===== config.mk =====
export PLATFORM = ihp-sg13g2
export DESIGN_NAME = axilite_s_r_uart
export DESIGN_NICKNAME = d
export VERILOG_FILES = /design/src/rtl/uart_sim_pkg.sv /design/src/rtl/uart_sim_rx_fifo.sv /design/src/rtl/axilite_s_r_uart.sv
export SDC_FILE = /design/constraint.sdc
export NUM_CORES = 1
export LEC_CHECK = 0
export BUFFER_PORTS_ARGS = -buffer_cell sg13g2_buf_1
export CELL_PAD_IN_SITES_DETAIL_PLACEMENT = 1
export CELL_PAD_IN_SITES_GLOBAL_PLACEMENT = 1
export CORE_MARGIN = 24
export CORE_UTILIZATION = 25
export DETAILED_ROUTE_END_ITERATION = 10
export GPL_TIMING_DRIVEN = 0
export PLACE_DENSITY_LB_ADDON = 0.1
export SYNTH_ARGS = -nofsm -noshare
export SYNTH_HDL_FRONTEND = slang
export SYNTH_SLANG_ARGS = --single-unit

===== constraint.sdc =====
create_clock -name i_clk -period 1.6 [get_ports i_clk]
set_clock_uncertainty 0.2 [all_clocks]
set_input_delay 0.16 -clock i_clk [delete_from_list [all_inputs] [get_ports i_clk]]
set_output_delay 0.16 -clock i_clk [all_outputs]
set_load 0.05 [all_outputs]

===== src/rtl/uart_sim_pkg.sv =====
// rtl/uart_sim_pkg.sv - shared definitions for the simulated UART-lite AXI slaves
// Purpose: register offsets, AXI response codes, STAT bit positions and the
//          read-side FSM state type, shared by the read and write slaves.
// Ports:   none (package).
package uart_sim_pkg;

  localparam logic [3:0] REG_RX_FIFO = 4'h0;
  localparam logic [3:0] REG_TX_FIFO = 4'h4;
  localparam logic [3:0] REG_STAT    = 4'h8;
  localparam logic [3:0] REG_CTRL    = 4'hC;

  localparam logic [1:0] AXI_RESP_OKAY   = 2'b00;
  localparam logic [1:0] AXI_RESP_SLVERR = 2'b10;

  localparam int STAT_RX_VALID = 0;
  localparam int STAT_RX_FULL  = 1;
  localparam int STAT_TX_EMPTY = 2;
  localparam int STAT_TX_FULL  = 3;
  localparam int STAT_INTR_EN  = 4;
  localparam int STAT_OVERRUN  = 5;

  typedef enum logic [0:0] {
    RD_IDLE,
    RD_RESP
  } rd_state_e;

endpackage


===== src/rtl/uart_sim_rx_fifo.sv =====
// rtl/uart_sim_rx_fifo.sv - synchronous byte FIFO with flush for the UART RX path
// Purpose: DEPTH-entry 8-bit FIFO, first-word-fall-through head output.
// Ports:   i_clk/i_rst    clock, synchronous active-high reset
//          i_clr          flush (overrides push/pop)
//          i_push/i_data  write request and byte (ignored when full)
//          i_pop          read request (ignored when empty)
//          o_head         byte at the head of the queue
//          o_full/o_empty/o_level  occupancy flags and count 0..DEPTH
module uart_sim_rx_fifo #(
  parameter int DEPTH = 16,
  localparam int AW = $clog2(DEPTH)
) (
  input  logic        i_clk,
  input  logic        i_rst,
  input  logic        i_clr,
  input  logic        i_push,
  input  logic [7:0]  i_data,
  input  logic        i_pop,
  output logic [7:0]  o_head,
  output logic        o_full,
  output logic        o_empty,
  output logic [AW:0] o_level
);

  localparam logic [AW:0] LVL_FULL = (AW+1)'(DEPTH);

  logic [7:0]    mem_q [DEPTH];
  logic [7:0]    mem_d [DEPTH];
  logic [AW-1:0] wr_q, wr_d, rd_q, rd_d;
  logic [AW:0]   lvl_q, lvl_d;
  logic          do_push, do_pop;

  assign o_full  = (lvl_q == LVL_FULL);
  assign o_empty = (lvl_q == '0);
  assign o_head  = mem_q[rd_q];
  assign o_level = lvl_q;

  always_comb begin
    mem_d   = mem_q;
    wr_d    = wr_q;
    rd_d    = rd_q;
    lvl_d   = lvl_q;
    do_push = i_push && !o_full;
    do_pop  = i_pop && !o_empty;
    if (i_clr) begin
      wr_d  = '0;
      rd_d  = '0;
      lvl_d = '0;
    end else begin
      if (do_push) begin
        mem_d[wr_q] = i_data;
        wr_d        = wr_q + AW'(1);
      end
      if (do_pop) begin
        rd_d = rd_q + AW'(1);
      end
      case ({do_push, do_pop})
        2'b10:   lvl_d = lvl_q + (AW+1)'(1);
        2'b01:   lvl_d = lvl_q - (AW+1)'(1);
        default: lvl_d = lvl_q;
      endcase
    end
  end

  always_ff @(posedge i_clk) begin
    if (i_rst) begin
      wr_q  <= '0;
      rd_q  <= '0;
      lvl_q <= '0;
    end else begin
      wr_q  <= wr_d;
      rd_q  <= rd_d;
      lvl_q <= lvl_d;
    end
    // Storage needs no reset: the level/pointers define what is valid.
    mem_q <= mem_d;
  end

endmodule


===== src/rtl/axilite_s_r_uart.sv =====
// rtl/axilite_s_r_uart.sv - AXI4-Lite read slave for the simulated UART-lite
// Purpose: buffers upstream RX bytes, serves RX_FIFO/STAT_REG reads and
//          exports live status to the write-side slave.
// Ports:   i_clk/i_rst              clock, synchronous active-high reset
//          i_s_ar*/o_s_ar*          AXI read-address channel
//          o_s_r*/i_s_rready        AXI read-data channel (registered)
//          i_rx_data/valid, o_rx_ready  upstream byte stream
//          i_rx_clr, i_intr_en      flush pulse and interrupt enable from write slave
//          o_stat, o_rx_level       live status word and FIFO occupancy
module axilite_s_r_uart
  import uart_sim_pkg::*;
#(
  parameter int ADRW  = 32,
  parameter int DATW  = 32,
  parameter int DEPTH = 16
) (
  input  logic                     i_clk,
  input  logic                     i_rst,
  input  logic [ADRW-1:0]          i_s_araddr,
  input  logic                     i_s_arvalid,
  output logic                     o_s_arready,
  output logic [DATW-1:0]          o_s_rdata,
  output logic [1:0]               o_s_rresp,
  output logic                     o_s_rvalid,
  input  logic                     i_s_rready,
  input  logic [7:0]               i_rx_data,
  input  logic                     i_rx_valid,
  output logic                     o_rx_ready,
  input  logic                     i_rx_clr,
  input  logic                     i_intr_en,
  output logic [DATW-1:0]          o_stat,
  output logic [$clog2(DEPTH):0]   o_rx_level
);

  rd_state_e       state_q, state_d;
  logic            arready_q, arready_d;
  logic            rvalid_q, rvalid_d;
  logic [DATW-1:0] rdata_q, rdata_d;
  logic [1:0]      rresp_q, rresp_d;
  logic            overrun_q, overrun_d;

  logic       fifo_pop, fifo_full, fifo_empty, stat_rd, ovr_evt;
  logic [7:0] fifo_head;
  logic       unused_addr;

  assign unused_addr = ^i_s_araddr[ADRW-1:4];

  uart_sim_rx_fifo #(.DEPTH(DEPTH)) u_rx_fifo (
    .i_clk   (i_clk),
    .i_rst   (i_rst),
    .i_clr   (i_rx_clr),
    .i_push  (i_rx_valid),
    .i_data  (i_rx_data),
    .i_pop   (fifo_pop),
    .o_head  (fifo_head),
    .o_full  (fifo_full),
    .o_empty (fifo_empty),
    .o_level (o_rx_level)
  );

  assign o_rx_ready = !fifo_full;
  // A byte offered while full is dropped; that is the overrun event.
  assign ovr_evt    = i_rx_valid && fifo_full;

  always_comb begin
    o_stat                = '0;
    o_stat[STAT_RX_VALID] = !fifo_empty;
    o_stat[STAT_RX_FULL]  = fifo_full;
    o_stat[STAT_TX_EMPTY] = 1'b1;
    o_stat[STAT_TX_FULL]  = 1'b0;
    o_stat[STAT_INTR_EN]  = i_intr_en;
    o_stat[STAT_OVERRUN]  = overrun_q;
  end

  always_comb begin
    state_d   = state_q;
    arready_d = arready_q;
    rvalid_d  = rvalid_q;
    rdata_d   = rdata_q;
    rresp_d   = rresp_q;
    fifo_pop  = 1'b0;
    stat_rd   = 1'b0;
    case (state_q)
      RD_IDLE: begin
        arready_d = 1'b1;
        if (i_s_arvalid && arready_q) begin
          arready_d = 1'b0;
          rvalid_d  = 1'b1;
          state_d   = RD_RESP;
          rdata_d   = '0;
          rresp_d   = AXI_RESP_OKAY;
          case (i_s_araddr[3:0])
            REG_RX_FIFO: begin
              if (!fifo_empty) begin
                rdata_d[7:0] = fifo_head;
                fifo_pop     = 1'b1;
              end
            end
            REG_STAT: begin
              rdata_d = o_stat;
              stat_rd = 1'b1;
            end
            REG_TX_FIFO, REG_CTRL: rdata_d = '0;
            default: rresp_d = AXI_RESP_SLVERR;
          endcase
        end
      end
      RD_RESP: begin
        if (i_s_rready) begin
          rvalid_d  = 1'b0;
          arready_d = 1'b1;
          state_d   = RD_IDLE;
        end
      end
      default: state_d = RD_IDLE;
    endcase
  end

  // Flush beats everything; otherwise a same-cycle overrun survives a STAT read.
  always_comb begin
    overrun_d = overrun_q;
    if (stat_rd) overrun_d = 1'b0;
    if (ovr_evt) overrun_d = 1'b1;
    if (i_rx_clr) overrun_d = 1'b0;
  end

  always_ff @(posedge i_clk) begin
    if (i_rst) begin
      state_q   <= RD_IDLE;
      arready_q <= 1'b0;
      rvalid_q  <= 1'b0;
      rdata_q   <= '0;
      rresp_q   <= AXI_RESP_OKAY;
      overrun_q <= 1'b0;
    end else begin
      state_q   <= state_d;
      arready_q <= arready_d;
      rvalid_q  <= rvalid_d;
      rdata_q   <= rdata_d;
      rresp_q   <= rresp_d;
      overrun_q <= overrun_d;
    end
  end

  assign o_s_arready = arready_q;
  assign o_s_rvalid  = rvalid_q;
  assign o_s_rdata   = rdata_q;
  assign o_s_rresp   = rresp_q;

endmodule


* Word-level counts from Yosys, hierarchy flattened
Index checks and enable logic that the tools add are counted.
Widths: inputs -> output; s select.
** Word-level totals
- Flip-flop bits (word level) :: 155
- Latch bits :: 0
- Bits in writable memories :: 0
- ROM bits :: 0
- Bits of input ports :: 47
- Output and inout bits :: 74
- Logic and storage cells :: 88
- Memories :: 0
** Cells by class
- Add/sub/neg operators :: 4
- $mul :: 0
- Divide/modulo/power cells :: 0
- Magnitude comparators :: 3
- Eq/ne operators :: 8
- Shifts and indexed selects :: 0
- Mux-type cells :: 28
- Bitwise operators :: 4
- Reduce and logical (&&, ||, !) cells :: 16
** Operator list (count)
- $bwmux 128 :: 1
- $bmux 8 s4 :: 1
- $demux 8 s4 :: 1
- $mux 8 :: 4
- $pmux 8 s2 :: 1
- $mux 1 :: 15
- $ge 5x5->1 const B :: 2
- $not 4->5 :: 2
- $pmux 5 s2 :: 1
- $add 4x1->4 const B :: 2
- $eq 4x4->1 const B :: 2
- $pmux 1 s2 :: 3
- $reduce_and 2->1 :: 3
- $add 5x1->5 const B :: 1
- $eq 5x5->1 const B :: 1
- $logic_and 1x1->1 :: 5
- $logic_not 5->1 :: 1
- $lt 5x1->1 const B :: 1
- $sub 5x1->5 const B :: 1
- $eq 4x3->1 const B :: 1
- $logic_not 4->1 :: 1
- $ne 2x2->1 const B :: 2
- $reduce_bool 2->1 :: 2
- $reduce_or 4->1 :: 1
- other kinds (6) :: 8

* Depth between registers and ports, before layout
- Word-level depth :: 8
- Depth in mapped cells :: 8
- Depth with buffers taken out :: 6

* Cells and area by module
Synthesis repeated with hierarchy kept, for this count alone.
** Second synthesis, totals
- Cells, all modules :: 621
- Area total of the unflattened synthesis :: 13961.1 sq um
** By module, submodules not included
- uart_sim_rx_fifo :: times used 1, cells an instance 506, area each 12489.8 sq um, seq. area each 6907.4 sq um
- axilite_s_r_uart :: times used 1, cells an instance 115, area each 1471.3 sq um, seq. area each 636.9 sq um

* Least setup slack after synthesis
Ideal clock, no wire load.
- Kind :: register -> output
- Start point :: register u_rx_fifo.lvl_q[0] (netlist: u_rx_fifo.o_level[0])
- End point :: output o_stat[1]
- Arrival :: 1.303 ns
- Required time :: 1.240 ns
- Slack :: -0.063 ns
- Stages on the path, launching flop included :: 6
- Buffers on the path :: 2
- Cell sequence :: dfrbpq_1 > buf_16 > nor4_2 > nand2_1 > inv_1 > buf_1
** Between the ends
- Longest elaborated chain between the ends :: 1
** RTL lines
- start: declaration :: line uart_sim_rx_fifo.sv:30 : logic [AW:0] lvl_q, lvl_d;
- start signal: assignment :: line uart_sim_rx_fifo.sv:73 : lvl_q <= lvl_d;
- $eq 5x5->1 :: line uart_sim_rx_fifo.sv:33 : assign o_full = (lvl_q == LVL_FULL);
- end: declaration :: line axilite_s_r_uart.sv:31 : output logic [DATW-1:0] o_stat,
No other way between the ends.

* Worst setup path in the final report
- Start point :: register u_rx_fifo.lvl_q[0] (netlist: u_rx_fifo.o_level[0])
- End point :: output o_stat[0]
** Between the ends
- Longest elaborated chain between the ends :: 2
** RTL lines
- $logic_not 5->1 :: line uart_sim_rx_fifo.sv:34 : assign o_empty = (lvl_q == '0);
- $logic_not 1->1 :: line axilite_s_r_uart.sv:67 : o_stat[STAT_RX_VALID] = !fifo_empty;
No other way between the ends.

==> results by group <==
Timing
  – Min Clock Period, post-route: 1540 ps
  – Max-fanout violation count: 1
  – Unrepaired setup endpoints after global routing: true
  – Maximum frequency from static timing analysis: 0.649 GHz
  – Ratio of final minimum period to clock period: 0.963
  – Smallest setup slack after layout: 58.6 ps
  – Final-report setup violation count: 0
  – Hold violation total from the final report: 0
  – Slew HR: 0.869
  – Worst-case hold slack: 34.5 ps
  – Transition at the pin with the smallest max-transition slack: 329 ps
  – Number of pins with negative max-slew slack in the final report: 0

Placement
  – Post-placement worst setup slack: -709 ps
  – Post-detail-place hpwl: 24.4 mm
  – Port Buffer Count: 30
  – Routability congestion estimate from global placement: 0.549
  – Standard cell area after detailed placement: 15900 um^2
  – Total instance count after detailed placement: 853

Die
  – Die H: 285 um
  – Tap Count: 0
  – Initial Utilization: 0.253
  – Full die area: 81300 um^2
  – CORE AREA: 55600 um^2
  – Horizontal extent of the die: 285 um
  – I/O pin count: 121
  – Count of standard-cell rows: 62

Global route
  – Global-route wire length before repair: 49.0 mm
  – Overall fraction of global-route tracks in use: 0.0556
  – Largest net degree at the start of global routing: 17
  – Initial antenna violation count: 0
  – Vias in the first global route: 5745
  – Congestion Overflow GR: 0

Outcome
  – Violations in the final reports: max-fanout violations
  – Status: finished, violations left

Clock tree
  – TritonCTS clock tree: done
  – Clock slew at reported path FFs: 30 ps
  – Clock net sink count: 154
  – H-tree Lvls: 5
  – Buffer levels on the longest clock path: 3
  – Master cell of the clock root buffer: buf_8
  – Insertion delay of the later-clocked pin in the worst-skew pair: 370 ps
  – Number of buffers inserted during clock tree synthesis: 49

Yosys
  – Netlist area before placement: 14100 um^2
  – Number of warnings issued by yosys: 1
  – Ranking of synthesized cells by area: dfrbpq_1 (54%), mux2_1 (18%), mux4_1 (8.9%)
  – Mapped Cells: 597
  – Synth cell types: 34
  – Cell accounting for the most synthesized area: dfrbpq_1
  – Flops & latches, synth: 154
  – Area fraction of the dominant cell type after synthesis: 0.537
  – Seq/Total Area, Yosys: 0.537
  – Mean cell area of the mapped netlist: 23.6 um^2

Worst hold path
  – Worst hold-check path type: input port to register

Drt
  – Iter 0 DRT Violations: 199
  – Routed wire length: 34.3 mm
  – Remaining DRCs: 0
  – Number of iterations in the first detailed-routing pass: 4
  – Detailed-route via count: 5080
  – Count of antenna-violating nets left after detailed routing: 0
  – Average via count per standard cell: 5.37
  – Average wire per cell in the routed design: 36.2 um

Power
  – Net switching fraction of the power: 0.173
  – Clock group share of total power: 0.420
  – Pleak: 2380 nW
  – P_sw: 1.81 mW
  – Cell internal power dissipation: 8.62 mW
  – PD cells: 575 nW/um^2
  – Fraction of power consumed by sequential logic: 0.521
  – Maximum vdd ir drop: 4.10 mV
  – Combinational fraction of design power: 0.060
  – Power, Total: 10.4 mW

Layout
  – Fill cells: 3792
  – Nets@finish: 989
  – Non-Filler Cell Area, Final: 18200 um^2
  – Diode count: 0
  – Layout area overhead: 29.1%
  – Final standard cell count with taps included and fillers excluded: 946
  – Layout cell share with drive strength beyond 1: 0.140

Setup path
  – Arr. time, crit path: 1180 ps
  – Critical path class: register to output port
  – Top cell family by delay on the critical path: buffers and inverters
  – Maximum cell stage delay along the critical path: 190 ps
  – Buffers plus inverters on the worst setup path: 5
  – Crit path capture type: output port
  – Standard cell with the maximum stage delay on the critical path: dfrbpq_2
  – Ordered list of cells on the worst path: nor4_2, buf_2, buf_1, and2_1, buf_8, inv_8, buf_16
  – Maximum fanout along the worst path: 4
  – Critical path data required time: 1240 ps
  – Kind of start point of the critical path: register

Job
  – Number of max-capacitance violations reported: 0
[cell families (layout without fill, tap and decap cells)]
kind of cell    Yosys count  count (layout)  share of synthesized area
compound gates           40              40                     0.0291
xor+xnor                  9               9                    0.00929
buf+inv                 131             275                     0.0950
flops                   154             154                      0.537
mux                     171             171                      0.267
other cells               2             207                    0.00103
simple gates             90              90                     0.0615
[power groups by stage]
stage          clock network (mW)  logic, mW  registers, mW
6_report                     4.38      0.624           5.43
5_1_grt                      4.65      0.688           5.43
4_1_cts                      4.45      0.617           5.43
3_5_place_dp                    0      0.566           5.47
3_3_place_gp                    0      0.550           5.47
2_1_floorplan                   0      0.442           5.47
[stage by stage]
step / setup TNS [ps] / util
5_1_grt: -203 / 0.327
3_3_place_gp: -711 / 0.284
2_1_floorplan: 0 / -
3_5_place_dp: -20460 / 0.287
6_report: 0 / 0.327
4_1_cts: -882 / 0.325
[cell usage after synthesis, drive strengths merged]
cell	instances
tiehi	1
o21ai	12
buf	115
inv	15
a21oi	13
xnor2	6
nand3b	2
a221oi	1
mux2	138
nor2b	8
nor4	8
nor2	16
nand2	11
a22oi	8
nor3	14
and2	4
nand3	13
a21o	6
nand2b	2
xor2	3
nand4	8
tielo	1
dfrbpq	154
or3	4
mux4	33
dlygate4sd2	1
[final timing paths]
check | from | end | slack, ps | cells past startpoint
worst max-delay path | u_rx_fifo.o_level[0] | o_stat[0] | 60 | 7
worst min register to register | u_rx_fifo.mem_q[64] | u_rx_fifo.mem_q[64] | 120 | 1
worst min-delay path | i_s_araddr[0] | o_s_rdata[0] | 30 | 6
worst max register to register | u_rx_fifo.o_level[1] | u_rx_fifo.mem_q[34] | 60 | 9
[worst register-to-register path: cells and delay by family, from the launching register on]
family	cells	stage delay, ps
AND/OR/NAND/NOR	3	260
multiplexers	1	140
flip-flops	1	200
AO/OA/AOI/OAI	1	160
buffers and inverters	4	460
[what timing repair did]
item                                   CTS  global route
hold buffers                            22             0
pin swaps                                9             5
setup buffers                           14             8
endpoints found under the hold margin   74             0
resized for setup                       39            21
setup endpoints to repair              127           138
[cell usage in the layout (no fill, tap or decap), drive strengths merged]
cell type / synthesis / layout
nor4: 8 / 8
mux2: 138 / 138
a21oi: 13 / 13
a21o: 6 / 6
nor2b: 8 / 8
buf: 115 / 231
nand4: 8 / 8
inv: 15 / 21
nor2: 16 / 16
a221oi: 1 / 1
a22oi: 8 / 8
dfrbpq: 154 / 154
mux4: 33 / 33
and2: 4 / 4
nand2b: 2 / 2
tielo: 1 / 52
tiehi: 1 / 155
dlygate4sd3: 0 / 22
dlygate4sd2: 1 / 1
nand3: 13 / 13
o21ai: 12 / 12
nor3: 14 / 14
xnor2: 6 / 6
xor2: 3 / 3
or3: 4 / 4
nand2: 11 / 11
nand3b: 2 / 2
[registers in the layout (all words and copies together) (netlist names)]
signal and flops:
u_rx_fifo.mem_q 128, o_s_rresp 1, u_rx_fifo.wr_q 4, u_rx_fifo.o_level 5, o_s_rdata 8, o_s_arready 1, state_q 1, overrun_q 1
o_s_rvalid 1, u_rx_fifo.rd_q 4
[per-layer routing]
metal	global-route usage	wire length, um	up-vias
Metal1	-	-	2723
Metal2	0.133	18200	2331
Metal3	0.0934	15800	26
Metal4	0	265	0
Metal5	0	0	-
[final cells by class]
type,instances,area (um^2),area share
Buffer,111,1190,0.0655
Timing Repair Buffer,94,1030,0.0566
Clock buffer,49,1500,0.0829
Clock inverter,6,32.7,0.00180
Inverter,15,98.0,0.00540
Tie cell,207,1500,0.0828
Multi-Input combinational cell,310,5250,0.289
Sequential cell,154,7550,0.416
No activity file was read; power rests on OpenSTA's default activity.
